### src/rtl/sprite_engine.sv
// Sprite plot/move datapath: scans a 16x16 sprite from the sprite ROM into the
// VGA pixel-write port and animates objects along fixed start->end paths.
module sprite_engine #(
  parameter int unsigned X_SCREEN_PIXELS = 160,
  parameter int unsigned Y_SCREEN_PIXELS = 120,
  parameter int unsigned FRAME_TICKS     = 833333,
  parameter int unsigned BUBBLE_TICKS    = 150000000,
  parameter logic [2:0]  BG_COLOUR       = 3'b000
) (
  input  logic        clk,
  input  logic        resetn,
  input  logic        plot_req,
  input  logic        move_req,
  input  logic [10:0] obj_sel,
  output logic        plot_busy,
  output logic        move_busy,
  output logic        bubble_drawn,
  output logic        remove_bubble,
  output logic [11:0] rom_addr,
  input  logic [3:0]  rom_data,
  output logic [7:0]  vga_x,
  output logic [6:0]  vga_y,
  output logic [2:0]  vga_colour,
  output logic        vga_plot
);

  typedef enum logic [2:0] {IDLE, SCAN, DRAIN, M_ERASE, M_STEP, M_DRAW, M_DRAIN, M_WAIT} state_t;

  state_t      state, state_next;
  logic [3:0]  obj, req_obj;
  logic [8:0]  cnt;
  logic [19:0] wait_cnt;
  logic [27:0] bub_cnt;
  logic        bub_active;
  logic [7:0]  cur_x [11];
  logic [6:0]  cur_y [11];
  logic        valid, plot_go, move_go, accept, at_end_req, at_end_cur, scanning, is_bubble;
  logic        pix_valid, pix_erase, on_screen;
  logic [8:0]  pix_x;
  logic [7:0]  pix_y;

  function automatic logic [7:0] start_x(input logic [3:0] i);
    case (i)
      4'd0:                         return 8'd96;
      4'd1, 4'd2, 4'd3, 4'd4, 4'd5: return 8'd112;
      4'd7:                         return 8'd72;
      4'd8:                         return 8'd140;
      default:                      return 8'd8;
    endcase
  endfunction

  function automatic logic [6:0] start_y(input logic [3:0] i);
    case (i)
      4'd0:                         return 7'd40;
      4'd1, 4'd2, 4'd3, 4'd4, 4'd5: return 7'd16;
      4'd7:                         return 7'd100;
      4'd8:                         return 7'd80;
      default:                      return 7'd96;
    endcase
  endfunction

  function automatic logic [7:0] end_x(input logic [3:0] i);
    case (i)
      4'd0:                         return 8'd96;
      4'd1, 4'd2, 4'd3, 4'd4, 4'd5: return 8'd112;
      4'd7:                         return 8'd72;
      4'd8:                         return 8'd40;
      default:                      return 8'd56;
    endcase
  endfunction

  function automatic logic [6:0] end_y(input logic [3:0] i);
    case (i)
      4'd0:                         return 7'd8;
      4'd1, 4'd2, 4'd3, 4'd4, 4'd5: return 7'd16;
      4'd7:                         return 7'd60;
      4'd8:                         return 7'd80;
      default:                      return 7'd72;
    endcase
  endfunction

  always_comb begin
    req_obj = '0;
    for (int unsigned i = 0; i < 11; i++)
      if (obj_sel[i]) req_obj = 4'(i);
  end

  assign valid      = $onehot(obj_sel);
  assign plot_go    = (state == IDLE) && plot_req && valid;
  assign move_go    = (state == IDLE) && move_req && !plot_req && valid;
  assign accept     = plot_go || move_go;
  assign at_end_req = (cur_x[req_obj] == end_x(req_obj)) && (cur_y[req_obj] == end_y(req_obj));
  assign at_end_cur = (cur_x[obj] == end_x(obj)) && (cur_y[obj] == end_y(obj));
  assign is_bubble  = (obj >= 4'd1) && (obj <= 4'd5);
  assign scanning   = (state == SCAN) || (state == M_DRAW) || ((state == M_ERASE) && !cnt[8]);

  assign plot_busy  = plot_go || (state == SCAN) || (state == DRAIN);
  assign move_busy  = move_go || (state inside {M_ERASE, M_STEP, M_DRAW, M_DRAIN, M_WAIT});
  assign rom_addr   = {obj, cnt[7:4], cnt[3:0]};

  always_comb begin
    state_next = state;
    case (state)
      IDLE:    if (plot_go) state_next = SCAN;
               else if (move_go && !at_end_req) state_next = M_ERASE;
      SCAN:    if (cnt == 9'd255) state_next = DRAIN;
      DRAIN:   state_next = IDLE;
      // erase holds one extra cycle so its last pixel leaves the pipeline before the step
      M_ERASE: if (cnt == 9'd256) state_next = M_STEP;
      M_STEP:  state_next = M_DRAW;
      M_DRAW:  if (cnt == 9'd255) state_next = M_DRAIN;
      M_DRAIN: state_next = at_end_cur ? IDLE : M_WAIT;
      M_WAIT:  if (wait_cnt == '0) state_next = M_ERASE;
      default: state_next = IDLE;
    endcase
  end

  always_ff @(posedge clk or negedge resetn) begin
    if (!resetn) begin
      state    <= IDLE;
      obj      <= '0;
      cnt      <= '0;
      wait_cnt <= '0;
      for (int unsigned i = 0; i < 11; i++) begin
        cur_x[i] <= start_x(4'(i));
        cur_y[i] <= start_y(4'(i));
      end
    end else begin
      state <= state_next;
      if (accept) obj <= req_obj;
      if (plot_go) begin
        cur_x[req_obj] <= start_x(req_obj);
        cur_y[req_obj] <= start_y(req_obj);
      end
      if (state_next != state) cnt <= '0;
      else if (state inside {SCAN, M_ERASE, M_DRAW}) cnt <= cnt + 9'd1;
      if (state == M_STEP) begin
        if (cur_x[obj] < end_x(obj)) cur_x[obj] <= cur_x[obj] + 8'd1;
        else if (cur_x[obj] > end_x(obj)) cur_x[obj] <= cur_x[obj] - 8'd1;
        if (cur_y[obj] < end_y(obj)) cur_y[obj] <= cur_y[obj] + 7'd1;
        else if (cur_y[obj] > end_y(obj)) cur_y[obj] <= cur_y[obj] - 7'd1;
      end
      if ((state == M_DRAIN) && (state_next == M_WAIT)) wait_cnt <= 20'(FRAME_TICKS - 1);
      else if (state == M_WAIT) wait_cnt <= wait_cnt - 20'd1;
    end
  end

  // Pixel coordinates are delayed one cycle to line up with the registered ROM.
  always_ff @(posedge clk or negedge resetn) begin
    if (!resetn) begin
      pix_valid <= 1'b0;
      pix_erase <= 1'b0;
      pix_x     <= '0;
      pix_y     <= '0;
    end else begin
      pix_valid <= scanning;
      pix_erase <= (state == M_ERASE);
      if (scanning) begin
        pix_x <= {1'b0, cur_x[obj]} + {5'b0, cnt[3:0]};
        pix_y <= {1'b0, cur_y[obj]} + {4'b0, cnt[7:4]};
      end
    end
  end

  assign on_screen  = (pix_x < 9'(X_SCREEN_PIXELS)) && (pix_y < 8'(Y_SCREEN_PIXELS));
  assign vga_x      = pix_x[7:0];
  assign vga_y      = pix_y[6:0];
  assign vga_plot   = pix_valid && on_screen && (pix_erase || !rom_data[3]);
  assign vga_colour = !pix_valid ? '0 : (pix_erase ? BG_COLOUR : rom_data[2:0]);

  always_ff @(posedge clk or negedge resetn) begin
    if (!resetn) begin
      bubble_drawn  <= 1'b0;
      remove_bubble <= 1'b0;
      bub_cnt       <= '0;
      bub_active    <= 1'b0;
    end else begin
      bubble_drawn  <= (state == DRAIN) && is_bubble;
      remove_bubble <= 1'b0;
      if (accept) begin
        bub_cnt    <= '0;
        bub_active <= 1'b0;
      end else if ((state == DRAIN) && is_bubble) begin
        bub_cnt    <= 28'(BUBBLE_TICKS);
        bub_active <= 1'b1;
      end else if (bub_active) begin
        bub_cnt <= bub_cnt - 28'd1;
        if (bub_cnt == 28'd1) begin
          remove_bubble <= 1'b1;
          bub_active    <= 1'b0;
        end
      end
    end
  end

endmodule

### config.mk
export PLATFORM = asap7
export DESIGN_NAME = sprite_engine
export DESIGN_NICKNAME = d
export VERILOG_FILES = /design/src/rtl/sprite_engine.sv
export SDC_FILE = /design/constraint.sdc
export NUM_CORES = 1
export LEC_CHECK = 0
export ABC_AREA = 1
export ABC_CLOCK_PERIOD_IN_PS = 1101
export BUFFER_PORTS_ARGS = -buffer_cell BUFx2_ASAP7_75t_R
export CAP_MARGIN = 0
export CORE_MARGIN = 0.5
export CORE_UTILIZATION = 50
export CORNER = BC
export DETAILED_ROUTE_END_ITERATION = 8
export MAX_ROUTING_LAYER = M5
export PLACE_DENSITY = 0.65
export SLEW_MARGIN = 5
export SYNTH_ARGS = -nofsm -noshare
export SYNTH_HDL_FRONTEND = slang
export SYNTH_SLANG_ARGS = --single-unit
export TNS_END_PERCENT = 50
### constraint.sdc
# times in ps, capacitances in fF
create_clock -name clk -period 1101 [get_ports clk]
set_input_delay 220.2 -clock clk [delete_from_list [all_inputs] [get_ports clk]]
set_output_delay 220.2 -clock clk [all_outputs]
set_load 1 [all_outputs]
After elaboration in Yosys (flattened, before gate mapping)
Memory sizes are Yosys's and may differ from the RTL's. Cells that the tools add are included.

Output and inout bits: 35. Memory bits (read-only): 752. Register bits: 251. Memories: 10. Logic and storage cells: 206. Input port bits: 19.

Memory list: (name not given) (depth 16, width 6, read ports 1, clocked after memory_dff 0, wr ports 0, line 43) `case (i)`; (name not given) (depth 16, width 5, read ports 1, clocked after memory_dff 0, wr ports 0, line 53) `case (i)`; (name not given) (depth 16, width 5, read ports 1, clocked after memory_dff 0, wr ports 0, line 73) `case (i)`; (name not given) (depth 16, width 5, read ports 1, clocked after memory_dff 0, wr ports 0, line 73); (name not given) (depth 16, width 5, read ports 1, clocked after memory_dff 0, wr ports 0, line 73); (name not given) (depth 16, width 5, read ports 1, clocked after memory_dff 0, wr ports 0, line 73); 4 more memories.

Order comparisons: 12. Multiplexer cells: 77. Reductions and logical operators: 35. Bitwise logic cells: 2. Add/subtract/negate cells: 19. Equal/unequal tests: 17.

Operator list (count): 88-bit two-way mux (4); 77-bit two-way mux (4); 88-bit bitwise mux (3); 77-bit bitwise mux (3); 28-bit two-way mux (3); 8-bit two-way mux (10); 7-bit two-way mux (10); 8-bit binary-select mux with 4-bit select (2); 8-bit demux with 4-bit select (2); 7-bit binary-select mux with 4-bit select (2); 7-bit demux with 4-bit select (2); 20-bit two-way mux (2); 3-bit two-way mux (10); 28-bit by 1-bit equality test with 1-bit output (second input constant) (1); 28-bit by 1-bit subtractor with 28-bit output (second input constant) (1); 4-bit two-way mux (6); 3-bit one-hot mux with 8 select lines (1); 20-bit zero test (1); 20-bit by 1-bit subtractor with 20-bit output (second input constant) (1); 9-bit two-way mux (2); 1-bit logical AND (17); 8-bit equality test (2); 3-bit equality test (second input constant) (5); 7-bit equality test (2); 37 further kinds (66).

Depth between registers and ports, before layout
Gate-level depths: netlist of the first run.

Depth in word-level cells: 24. Depth in mapped cells: 23. Mapped depth without buffers: 21.

Least setup slack after synthesis of the first run
OpenSTA, ideal clock, no wires.

Kind: input port to output port. Start point: input obj_sel[1]. End point: output move_busy. Cell stages on the path: 12. Data arrival time: 413.7 ps. Data required time: 880.8 ps. Path slack: 467.1 ps. Path buffers: 0. Path through: XOR2x2 -> XOR2x2 -> NAND2x1 -> NAND2x1 -> XOR2x2 -> XOR2x2 -> NAND2x1 -> AND2x2 -> OAI21x1 -> INVx1 -> NAND2x1 -> NAND2x1.

Longest elaborated chain between the ends: 7.

RTL lines: from (decl) (line 14) `input logic [10:0] obj_sel,`; 1-bit by 1-bit adder with 2-bit output (not written as such) (line 88) `assign valid = $onehot(obj_sel);`; 2-bit by 2-bit adder with 3-bit output (not written as such) (line 88); 3-bit by 3-bit adder with 4-bit output (not written as such) (line 88); 4-bit by 3-bit adder with 4-bit output (not written as such) (line 88); 4-bit by 1-bit equality test with 1-bit output (line 88); 1-bit logical AND (line 90) `assign move_go = (state == IDLE) && move_req && !plot_req && valid;`; 1-bit logical OR (line 98) `assign move_busy = move_go || (state inside {M_ERASE, M_STEP, M_DRAW, M_DRAIN, M_WAIT});`; to (decl) (line 16) `output logic move_busy,`.

No other way between the ends.

Worst setup path after layout of the first run
Ends and elaborated chain as after synthesis.

==> summary.txt, run 1 <==
Outcome
  – Status: completed

Power and ir drop
  – Clock share of power: a little under half
  – Reg power frac: 39.9%
  – Sw frac: 31.3%
  – Internal power: 403 uW
  – Peak supply drop: ~1100 uV
  – Sw power: 184 uW
  – Comb power frac: 12.2%
  – Leakage power: 0.192 uW
  – Pwr Density: roughly 1900 nW/um^2

GRT
  – Tot GR Track Use: 20.1%
  – Vias in the first global route: 19816
  – First-pass GRT wire length: 12.1 mm
  – Total gr overflow: 0
  – Pin count of the biggest net entering global routing: just under 100

Logic synthesis
  – Syn_area_per_cell: 0.125 um^2
  – Main synth FF type: DFFASRHQNx1
  – Cell count after synthesis: 2356
  – Ranking of synthesized cells by area: DFFASRHQNx1, NAND2x1, NOR2x1
  – Synth cell types: 49
  – Seq/Total Area, Yosys: 32.4%
  – Yosys reg bits: 251
  – Area leader, netlist: DFFASRHQNx1
  – Warning count from the yosys run: 1
  – Synth cell count leaders: INVx1, DFFASRHQNx1, NAND2x1
  – Fraction of registers with async set/reset: 100%
  – Post-synth top area share: between 30% and 40%
  – Mapped Area: 293 um^2
  – Top-count cell post-synth: INVx1

Critical path
  – Critical Path Most Common Cell: NAND2x1
  – CP max-delay cell: XOR2x2
  – WP data required: 881 ps
  – Crit path cell chain: BUFx2 > XOR2x2 > XOR2x2 > NAND2x1 > NAND2x1 > XOR2x2 > XOR2x2 > NAND2x1 > AND2x2 > OAI21x1 > INVx1 > NAND2x1 > NAND2x1 > BUFx2
  – Critical path's largest stage delay: ~30 ps
  – Max FO, Critical Path: 4
  – Critical path class: input port to output pin
  – Crit. End Element: output pin
  – Critical Path AT: ~470 ps
  – Nature of the critical path startpoint: input port

Floorplan
  – Die Footprint: between 600 and 700 um^2
  – Ports: 54
  – Starting Density: roughly half
  – Die width: 25.2 um
  – Row count: 89
  – Core area: approximately 580 um^2
  – Chip height: 25.2 um

Route
  – Drt wl/cell: roughly 3 um
  – DR iter-0 viols: 532
  – Total wire length: between 8 and 9 mm
  – DR vias: roughly 23000
  – Vias per std cell: 8.35
  – DRC: 0
  – Drt pass-1 iters: 4
  – Number of antenna-violating nets in the routed design: 0

Clocking
  – Clk buf depth: 3
  – Clk Latency, worst-skew pair: 69 ps
  – Post_cts resized: 0
  – CTS sink cnt: roughly 250
  – CTS buffer count: 17
  – Clk slew on worst S/H paths: 15 ps
  – Number of post-CTS setup repair buffers: 0
  – Root Driver: BUFx8
  – TritonCTS clock tree: built
  – CTS H-tree lvls: 1
  – CTS Hold Buffers Added: 0

Min path
  – Hold/Removal Path Class: flip-flop to flip-flop

Layout
  – N_diodes: 0
  – Fillers: 3169
  – Area Growth Syn to Fin: 5.61%
  – Share of layout cells above drive strength 1: 18.3%
  – NumNets Final: 2586
  – Fin util: 53.4%
  – Final Non-Filler Cells: 2748

Placement
  – PortBufs: 53
  – Gpl congestion: 0.734
  – DP HPWL: 6.18 mm
  – Place WS: 406 ps
  – Placed Cells: between 2000 and 3000

STA
  – Fin Clk Skew: around 8.1 ps
  – Final hold violations: 0
  – Setup TNS: 0 ps
  – Final setup viols: 0
  – Final critical-path share of the clock period: 63.0%
  – Fmax: 1.44 GHz
  – Slew HR: 15.0%
  – Setup WS post-layout: approximately 400 ps
  – Fin crit period: 694 ps
  – Worst-Margin Slew: 272 ps
  – Max-slew violation total from the final report: 0
  – Unrepaired setup endpoints after global routing: no

Flow run
  – Number of max-cap violations: 0
[state kept, by name (all words and copies together), names as in the netlist, 3 cells and up]
register,cells
state,3
pix_y,8
bub_cnt,28
pix_x,9
cur_x,88
obj,4
cnt,9
cur_y,77
wait_cnt,20
[per-layer routing]
metal | share of wire (%) | global-route usage (%) | vias up | wire length [um]
M1 | - | - | 7947 | -
M7 | 0 | - | - | 0
M3 | 50 | 32.6 | 1779 | 4190
M2 | 35 | 36.4 | 13045 | 2910
M6 | 0 | - | 0 | 0
M4 | 11 | 2.67 | 176 | 926
M5 | 3.5 | 3.44 | 0 | 295
[critical path, delay by kind of cell]
| family | cells | cell delay, ps |
|---|---|---|
| simple gates | 6 | 77 |
| buf+inv | 3 | 45 |
| xor+xnor | 4 | 108 |
| compound gates | 1 | 20 |
[final cells by class]
class,count,area [um^2],area share [%]
inverters,332,15.1,4.87
repair buffers,59,4.55,1.47
well taps,178,5.19,1.68
clock inverters,4,0.408,0.132
multi-input cells,1649,173,55.7
clock buffers,24,5.83,1.88
flip-flops and latches,251,95.1,30.7
tie cells,251,11.0,3.54
[cell usage in the layout (no fill, tap or decap), types with 32 or more instances in the layout]
| master | n |
|---|---|
| NOR2x1 | 234 |
| INVx1 | 305 |
| XOR2x2 | 32 |
| TIEHIx1 | 251 |
| OA21x2 | 103 |
| AND3x1 | 116 |
| BUFx2 | 56 |
| AO21x1 | 196 |
| OAI22x1 | 58 |
| DFFASRHQNx1 | 251 |
| AND2x2 | 145 |
| OAI21x1 | 154 |
| AOI22x1 | 47 |
| AOI21x1 | 106 |
| NAND2x1 | 242 |
[final timing paths]
check	slack (ps)	cells past startpoint	endpoint	from
worst max-delay path	407	14	move_busy	obj_sel[1]
worst min-delay path	38	1	cur_y[56]	cur_y[56]
worst max register to register	468	16	cur_x[84]	obj[0]
worst min register to register	38	1	cur_y[56]	cur_y[56]
max in group asynchronous	755	2	cur_x[23]	resetn
min in group asynchronous	161	1	pix_y[2]	resetn
[cells by family after synthesis]
group	after synthesis	synth area share, %
AND/OR/NAND/NOR	865	27.8
flip-flops	251	32.4
adder cells (fa/ha/maj)	7	0.462
AO/OA/AOI/OAI	733	28.1
XOR/XNOR	44	2.41
buffers and inverters	455	8.71
other	1	0.0149
[stage by stage]
step,hold slack (ps),power [uW],instance area (um^2)
6_report,37.9,587,310
5_1_grt,38.8,599,310
3_5_place_dp,37.8,310,304
3_3_place_gp,37.6,310,304
2_1_floorplan,36.3,295,304
4_1_cts,38.0,586,310
[power groups by stage]
stage / registers [uW] / clock network, uW / logic [uW]
2_1_floorplan: 240 / 0 / 54.6
3_3_place_gp: 240 / 0 / 69.3
3_5_place_dp: 240 / 0 / 69.8
4_1_cts: 235 / 281 / 69.9
5_1_grt: 234 / 291 / 74.1
6_report: 235 / 281 / 71.5
Note: power is estimated with default switching activity, not from simulation.
==> inputs of run 2 (changes only) <==
ABC_CLOCK_PERIOD_IN_PS = 620   (was 1101)
PLACE_DENSITY = 0.68   (was 0.65)
clock period = 620 ps   (was 1101 ps; I/O delays follow)
==> summary.txt, run 2 (synthesized netlist as in run 1, its figures left out) <==
Clocking
  – CTS H-tree lvls: 1 (unchanged)
  – CTS sink cnt: 251 (unchanged)
  – Root Driver: BUFx8
  – TritonCTS clock tree: built
  – CTS buffer count: 16 (-1)
  – Clk buf depth: 3 (unchanged)
  – Number of post-CTS setup repair buffers: 0 (unchanged)
  – Clk slew on worst S/H paths: 16 ps (about the same)
  – CTS Hold Buffers Added: 0 (unchanged)
  – Post_cts resized: 0 (unchanged)
  – Clk Latency, worst-skew pair: 69 ps (about the same)

Flow run
  – Number of max-cap violations: 0 (unchanged)

Layout
  – Most flops, register: cur_x
  – Max reg flops: 88 (unchanged)
  – Largest regs: cur_x (88), cur_y (77), bub_cnt (28)
  – Most frequent cells in the layout: INVx1, DFFASRHQNx1, TIEHIx1
  – Most common cell after layout, fill and taps aside: INVx1
  – Share of layout cells above drive strength 1: 19.0% (+0.63 points)
  – Fin util: 53.8% (+0.38 points)
  – NumNets Final: 2605 (+0.73%)
  – Area Growth Syn to Fin: 6.35%
  – N_diodes: 0 (unchanged)

Floorplan
  – Row count: 89 (unchanged)
  – Core area: 580 um^2 (unchanged)
  – Die width: 25.2 um (unchanged)
  – Ports: 54 (unchanged)
  – Die Footprint: 636 um^2 (unchanged)
  – Chip height: 25.2 um (unchanged)
  – Starting Density: 50.6% (unchanged)

Min path
  – Min-delay src: cur_y[76]
  – Hold/Removal Path Class: flip-flop to flip-flop

STA
  – Fmax: 1.88 GHz
  – Worst hold slack: 38.1 ps (+0.220 ps)
  – Slew HR: 13.6% (-1.4 points)
  – Worst-Margin Slew: 276 ps (+4.58 ps)
  – Final critical-path share of the clock period: 85.6%
  – Final hold violations: 0 (unchanged)
  – Final setup viols: 0 (unchanged)
  – Setup TNS: 0 ps (unchanged)
  – Fin Clk Skew: 7.17 ps (-0.913 ps)
  – Fin crit period: between 500 and 600 ps
  – Max-slew violation total from the final report: 0 (unchanged)
  – Unrepaired setup endpoints after global routing: no

GRT
  – Tot GR Track Use: 20.3% (+0.22 points)
  – Total gr overflow: 0 (unchanged)
  – Pin count of the biggest net entering global routing: 84 (-15%)
  – First-pass GRT wire length: 12.2 mm (+1.3%)
  – Vias in the first global route: 20087 (+1.4%)

Critical path
  – Nature of the critical path startpoint: flip-flop
  – Critical Path AT: 583 ps (+109 ps)
  – Crit. End Element: flip-flop
  – Max FO, Critical Path: 30 (+26)
  – Critical path class: flip-flop to flip-flop
  – WP data required: 672 ps (-209 ps)
  – Critical path launch point: obj[0]
  – Worst r2r src: obj[0]

Placement
  – DP HPWL: 6.32 mm (+2.3%)
  – Gpl congestion: 0.771 (+5.0%)
  – PortBufs: 53 (unchanged)

Outcome
  – Status: completed

Route
  – DR iter-0 viols: 537 (+0.94%)
  – Drt wl/cell: 3.04 um (+0.33%)
  – DR vias: 23151 (+0.89%)
  – DRC: 0 (unchanged)
  – Number of antenna-violating nets in the routed design: 0 (unchanged)
  – Total wire length: 8.42 mm (+1.1%)
  – Vias per std cell: 8.36 (+0.16%)
  – Drt pass-1 iters: 5 (+1)

Power and ir drop
  – Peak supply drop: 1910 uV (+78%)
  – Design Power: 1060 uW (+81%)
  – Leakage power: 0.195 uW (+1.3%)
  – Pwr Density: 3400 nW/um^2 (+80%)
## run 2: cell types whose count changed in the layout (fill, tap and decap cells not counted)
cell    delta
BUFx3     +18
BUFx12     +2
BUFx2      -2
BUFx6f     +2
BUFx8      +1
INVx11     -1
INVx3      -1
INVx4      +1
## run 2: worst paths after layout
check	end	slack, ps	cells after the start
max	cur_x[85]	89	15
min	cur_y[76]	38	1
max in group asynchronous	cur_x[23]	362	2
min reg2reg	cur_y[76]	38	1
max reg2reg	cur_x[85]	89	15
min in group asynchronous	cur_y[68]	63	1
## run 2: metal layers
metal / part of all wire (%) / routed length [um] / vias up / GRT usage, %
M3: 52 / 4360 / 1933 / 34.1
M1: - / - / 7986 / -
M4: 12 / 1010 / 215 / 2.96
M2: 33 / 2790 / 13017 / 35.9
M5: 3.0 / 250 / 0 / 2.69
M7: 0 / 0 / - / -
M6: 0 / 0 / 0 / -
## run 2: final cells by class
type / instances / area, um^2
clock buffers: 25 / 6.33
clock inverters: 3 / 0.233
fillers: 3093 / 268
inverters: 332 / 15.1
multi-input cells: 1649 / 173
flip-flops and latches: 251 / 95.1
well taps: 178 / 5.19
tie cells: 251 / 11.0
repair buffers: 79 / 6.42
## run 2: worst max-delay path, stage by stage, from the launching register on
cell	delay (ps)
DFFASRHQNx1	84
NOR2x2	77
AOI22x1	30
AND3x1	24
NOR2x1	12
NAND2x2	15
NAND2x1	16
NAND2x1	20
NOR3x1	18
NAND3x2	34
INVx2	25
NOR2x2	42
AND2x2	33
NOR2x2	16
INVx1	15
AO22x1	21
## run 2: where the power goes
group,leakage [uW],total [uW],internal (uW),switching (uW)
Clock,0.00634,516,285,231
Combinational,0.160,130,37.2,92.3
Sequential,0.0285,416,416,0
## run 2: through the flow
stage | instance area, um^2 | cells | worst slack, ps
floorplan | 304 | 2606 | 179
CTS | 312 | 2768 | 112
global placement | 305 | 2740 | 102
global route | 312 | 2768 | 84.5
finish | 312 | 2768 | 89.2
detailed placement | 305 | 2740 | 94.0
==> inputs of run 3 (changes only) <==
CORE_ASPECT_RATIO = 0.9   (was not set)
==> summary.txt, run 3 (synthesized netlist as in run 1, its figures left out) <==
Route
  – Vias per std cell: 8.29 (-0.85%)
  – DR iter-0 viols: 593 (+10%)
  – M4 Routed Length: 1.20 mm (+18%)
  – Total wire length: 8.37 mm (-0.51%)
  – M3 WL post-DR: 4.06 mm (-6.8%)
  – WL M2: 2.92 mm (+4.5%)
  – Number of antenna-violating nets in the routed design: 0 (unchanged)
  – DRC: 0 (unchanged)
  – DR vias: 23252 (+0.44%)
  – Drt wl/cell: 2.99 um (-1.8%)
  – Drt pass-1 iters: 6 (+1)

STA
  – Final critical-path share of the clock period: 84.9% (-0.68 points)
  – Worst-Margin Slew: 246 ps (-30.6 ps)
  – Unrepaired setup endpoints after global routing: no
  – Max-slew violation total from the final report: 0 (unchanged)
  – Slew HR: 23.1% (+9.5 points)
  – Final setup viols: 0 (unchanged)
  – Fmax: 1.90 GHz (+0.80%)
  – Fin Clk Skew: 8.57 ps (+1.39 ps)
  – Final hold violations: 0 (unchanged)
  – Fin crit period: 527 ps (-4.20 ps)
  – Setup TNS: 0 ps (unchanged)
  – Setup WS post-layout: 93.4 ps (+4.20 ps)

Floorplan
  – Die Footprint: 636 um^2 (about the same)
  – Core area: 578 um^2 (-0.34%)
  – Chip height: 24.0 um (-4.9%)
  – Die width: 26.5 um (+5.2%)
  – Ports: 54 (unchanged)
  – Starting Density: 50.7% (+0.17 points)
  – Row count: 84 (-5.6%)

Critical path
  – Nature of the critical path startpoint: flip-flop
  – WP data required: 682 ps (+10 ps)
  – Reg2reg setup slack: 93 ps (+4 ps)
  – Max FO, Critical Path: 24 (-20%)
  – Critical Path AT: 589 ps (+6 ps)
  – Cells on worst reg2reg path: 16 (+1)
  – Crit. End Element: flip-flop
  – Critical path class: flip-flop to flip-flop

Placement
  – Dpl cell area: 307 um^2 (+0.40%)
  – Place WS: 65.4 ps (-28.6 ps)
  – PortBufs: 53 (unchanged)
  – DP HPWL: 6.33 mm (+0.15%)
  – Gpl congestion: 0.775 (+0.47%)

Min path
  – Hold/Removal Path Class: flip-flop to flip-flop
  – Hold path depth: 1 (unchanged)

Layout
  – Max reg flops: 88 (unchanged)
  – Most frequent cells in the layout: INVx1, DFFASRHQNx1, TIEHIx1
  – NumNets Final: 2608 (+0.12%)
  – Most flops, register: cur_x
  – Most common cell after layout, fill and taps aside: INVx1
  – Largest regs: cur_x (88), cur_y (77), bub_cnt (28)
  – Share of layout cells above drive strength 1: 19.1% (+0.094 points)
  – N_diodes: 0 (unchanged)
  – Area Growth Syn to Fin: 6.71%
  – Final standard cell area without fillers: 313 um^2 (+0.34%)

Clocking
  – CTS Hold Buffers Added: 0 (unchanged)
  – Clk slew on worst S/H paths: 14 ps (-2 ps)
  – CTS sink cnt: 251 (unchanged)
  – Root Driver: BUFx8
  – TritonCTS clock tree: built
  – Clk buf depth: 3 (unchanged)
  – CTS H-tree lvls: 1 (unchanged)
  – Number of post-CTS setup repair buffers: 0 (unchanged)
  – Post_cts resized: 0 (unchanged)
  – CTS buffer count: 16 (unchanged)
  – Clk Latency, worst-skew pair: 69 ps (about the same)

GRT
  – Pin count of the biggest net entering global routing: 86 (+2.4%)
  – Tot GR Track Use: 20.1% (-0.24 points)
  – First-pass GRT wire length: 12.1 mm (-0.86%)
  – M3 Resource Use GR: 31.1% (-3.0 points)
  – Most Crowded Layer GR: M2
  – M2 Track Usage GR: 39.1% (+3.2 points)
  – Vias in the first global route: 19829 (-1.3%)
  – Total gr overflow: 0 (unchanged)
  – M4 Use GR: 3.14% (+0.17 points)

Power and ir drop
  – Internal power: 725 uW (-1.7%)
  – Pwr Density: 3370 nW/um^2 (-1.1%)
  – Design Power: 1050 uW (-0.74%)
  – Reg power frac: 39.5% (+0.3 points)
  – Clock share of power: 48.4% (-0.2 points)
  – Sw power: 329 uW (+1.5%)
  – Sw frac: 31.2% (+0.69 points)
  – Comb power frac: 12.2% (about the same)
  – Peak supply drop: 3410 uV (+79%)
  – Leakage power: 0.195 uW (+0.16%)

Flow run
  – Number of max-cap violations: 0 (unchanged)

Outcome
  – Status: completed
run 3: cell types whose count changed in the layout (fill, tap and decap cells not counted):
cell and change:
BUFx8 -2, INVx4 +1, BUFx3 +3, INVx5 +1
run 3: cell type report:
| cell class | count | area (um^2) |
|---|---|---|
| tap | 211 | 6.15 |
| fill | 3084 | 265 |
| sequential | 251 | 95.1 |
| clock buffer | 23 | 5.98 |
| multi-input combinational | 1649 | 173 |
| clock inverter | 5 | 0.423 |
| tie | 251 | 11.0 |
| inverter | 332 | 15.1 |
| timing repair buffer | 82 | 6.68 |
run 3: critical path, cell delays in order, from the launching register on:
cell and delay (ps):
DFFASRHQNx1 72, AND2x4 38, BUFx3 34, AOI22x1 22, AND3x1 22, NOR2x1 13, NAND2x2 15, NAND2x1 17
NAND2x1 21, NOR2x1 10, AO21x1 21, NOR2x2 39, NOR2x2 45, INVx2 67, NOR2x1 23, AOI21x1 12
NAND2x1 7
run 3: final timing paths:
| path | start | to |
|---|---|---|
| worst min register to register | cur_y[76] | cur_y[76] |
| min in group asynchronous | resetn | wait_cnt[8] |
| worst max register to register | obj[0] | cur_x[33] |
| worst min-delay path | cur_y[76] | cur_y[76] |
| worst max-delay path | obj[0] | cur_x[33] |
| max in group asynchronous | resetn | cur_x[19] |
run 3: per-stage QoR:
stage               cells  utilization (%)  hold slack (ps)
global placement     2776             53.0             37.5
CTS                  2804             54.2             38.1
floorplan            2606                -             36.3
global route         2804             54.2             40.2
finish               2804             54.2             38.3
detailed placement   2776             53.0             37.9
run 3: power groups by stage:
stage               clock network (uW)  logic [uW]  registers, uW
finish                             510         128            416
global route                       528         133            415
CTS                                510         126            416
detailed placement                   0         126            427
global placement                     0         125            426
floorplan                            0        96.8            426
run 3: layer usage:
metal | vias to the layer above | share of wire, %
M4 | 180 | 14
M2 | 13100 | 35
M7 | - | 0
M3 | 1981 | 49
M1 | 7991 | -
M5 | 0 | 2.3
M6 | 0 | 0
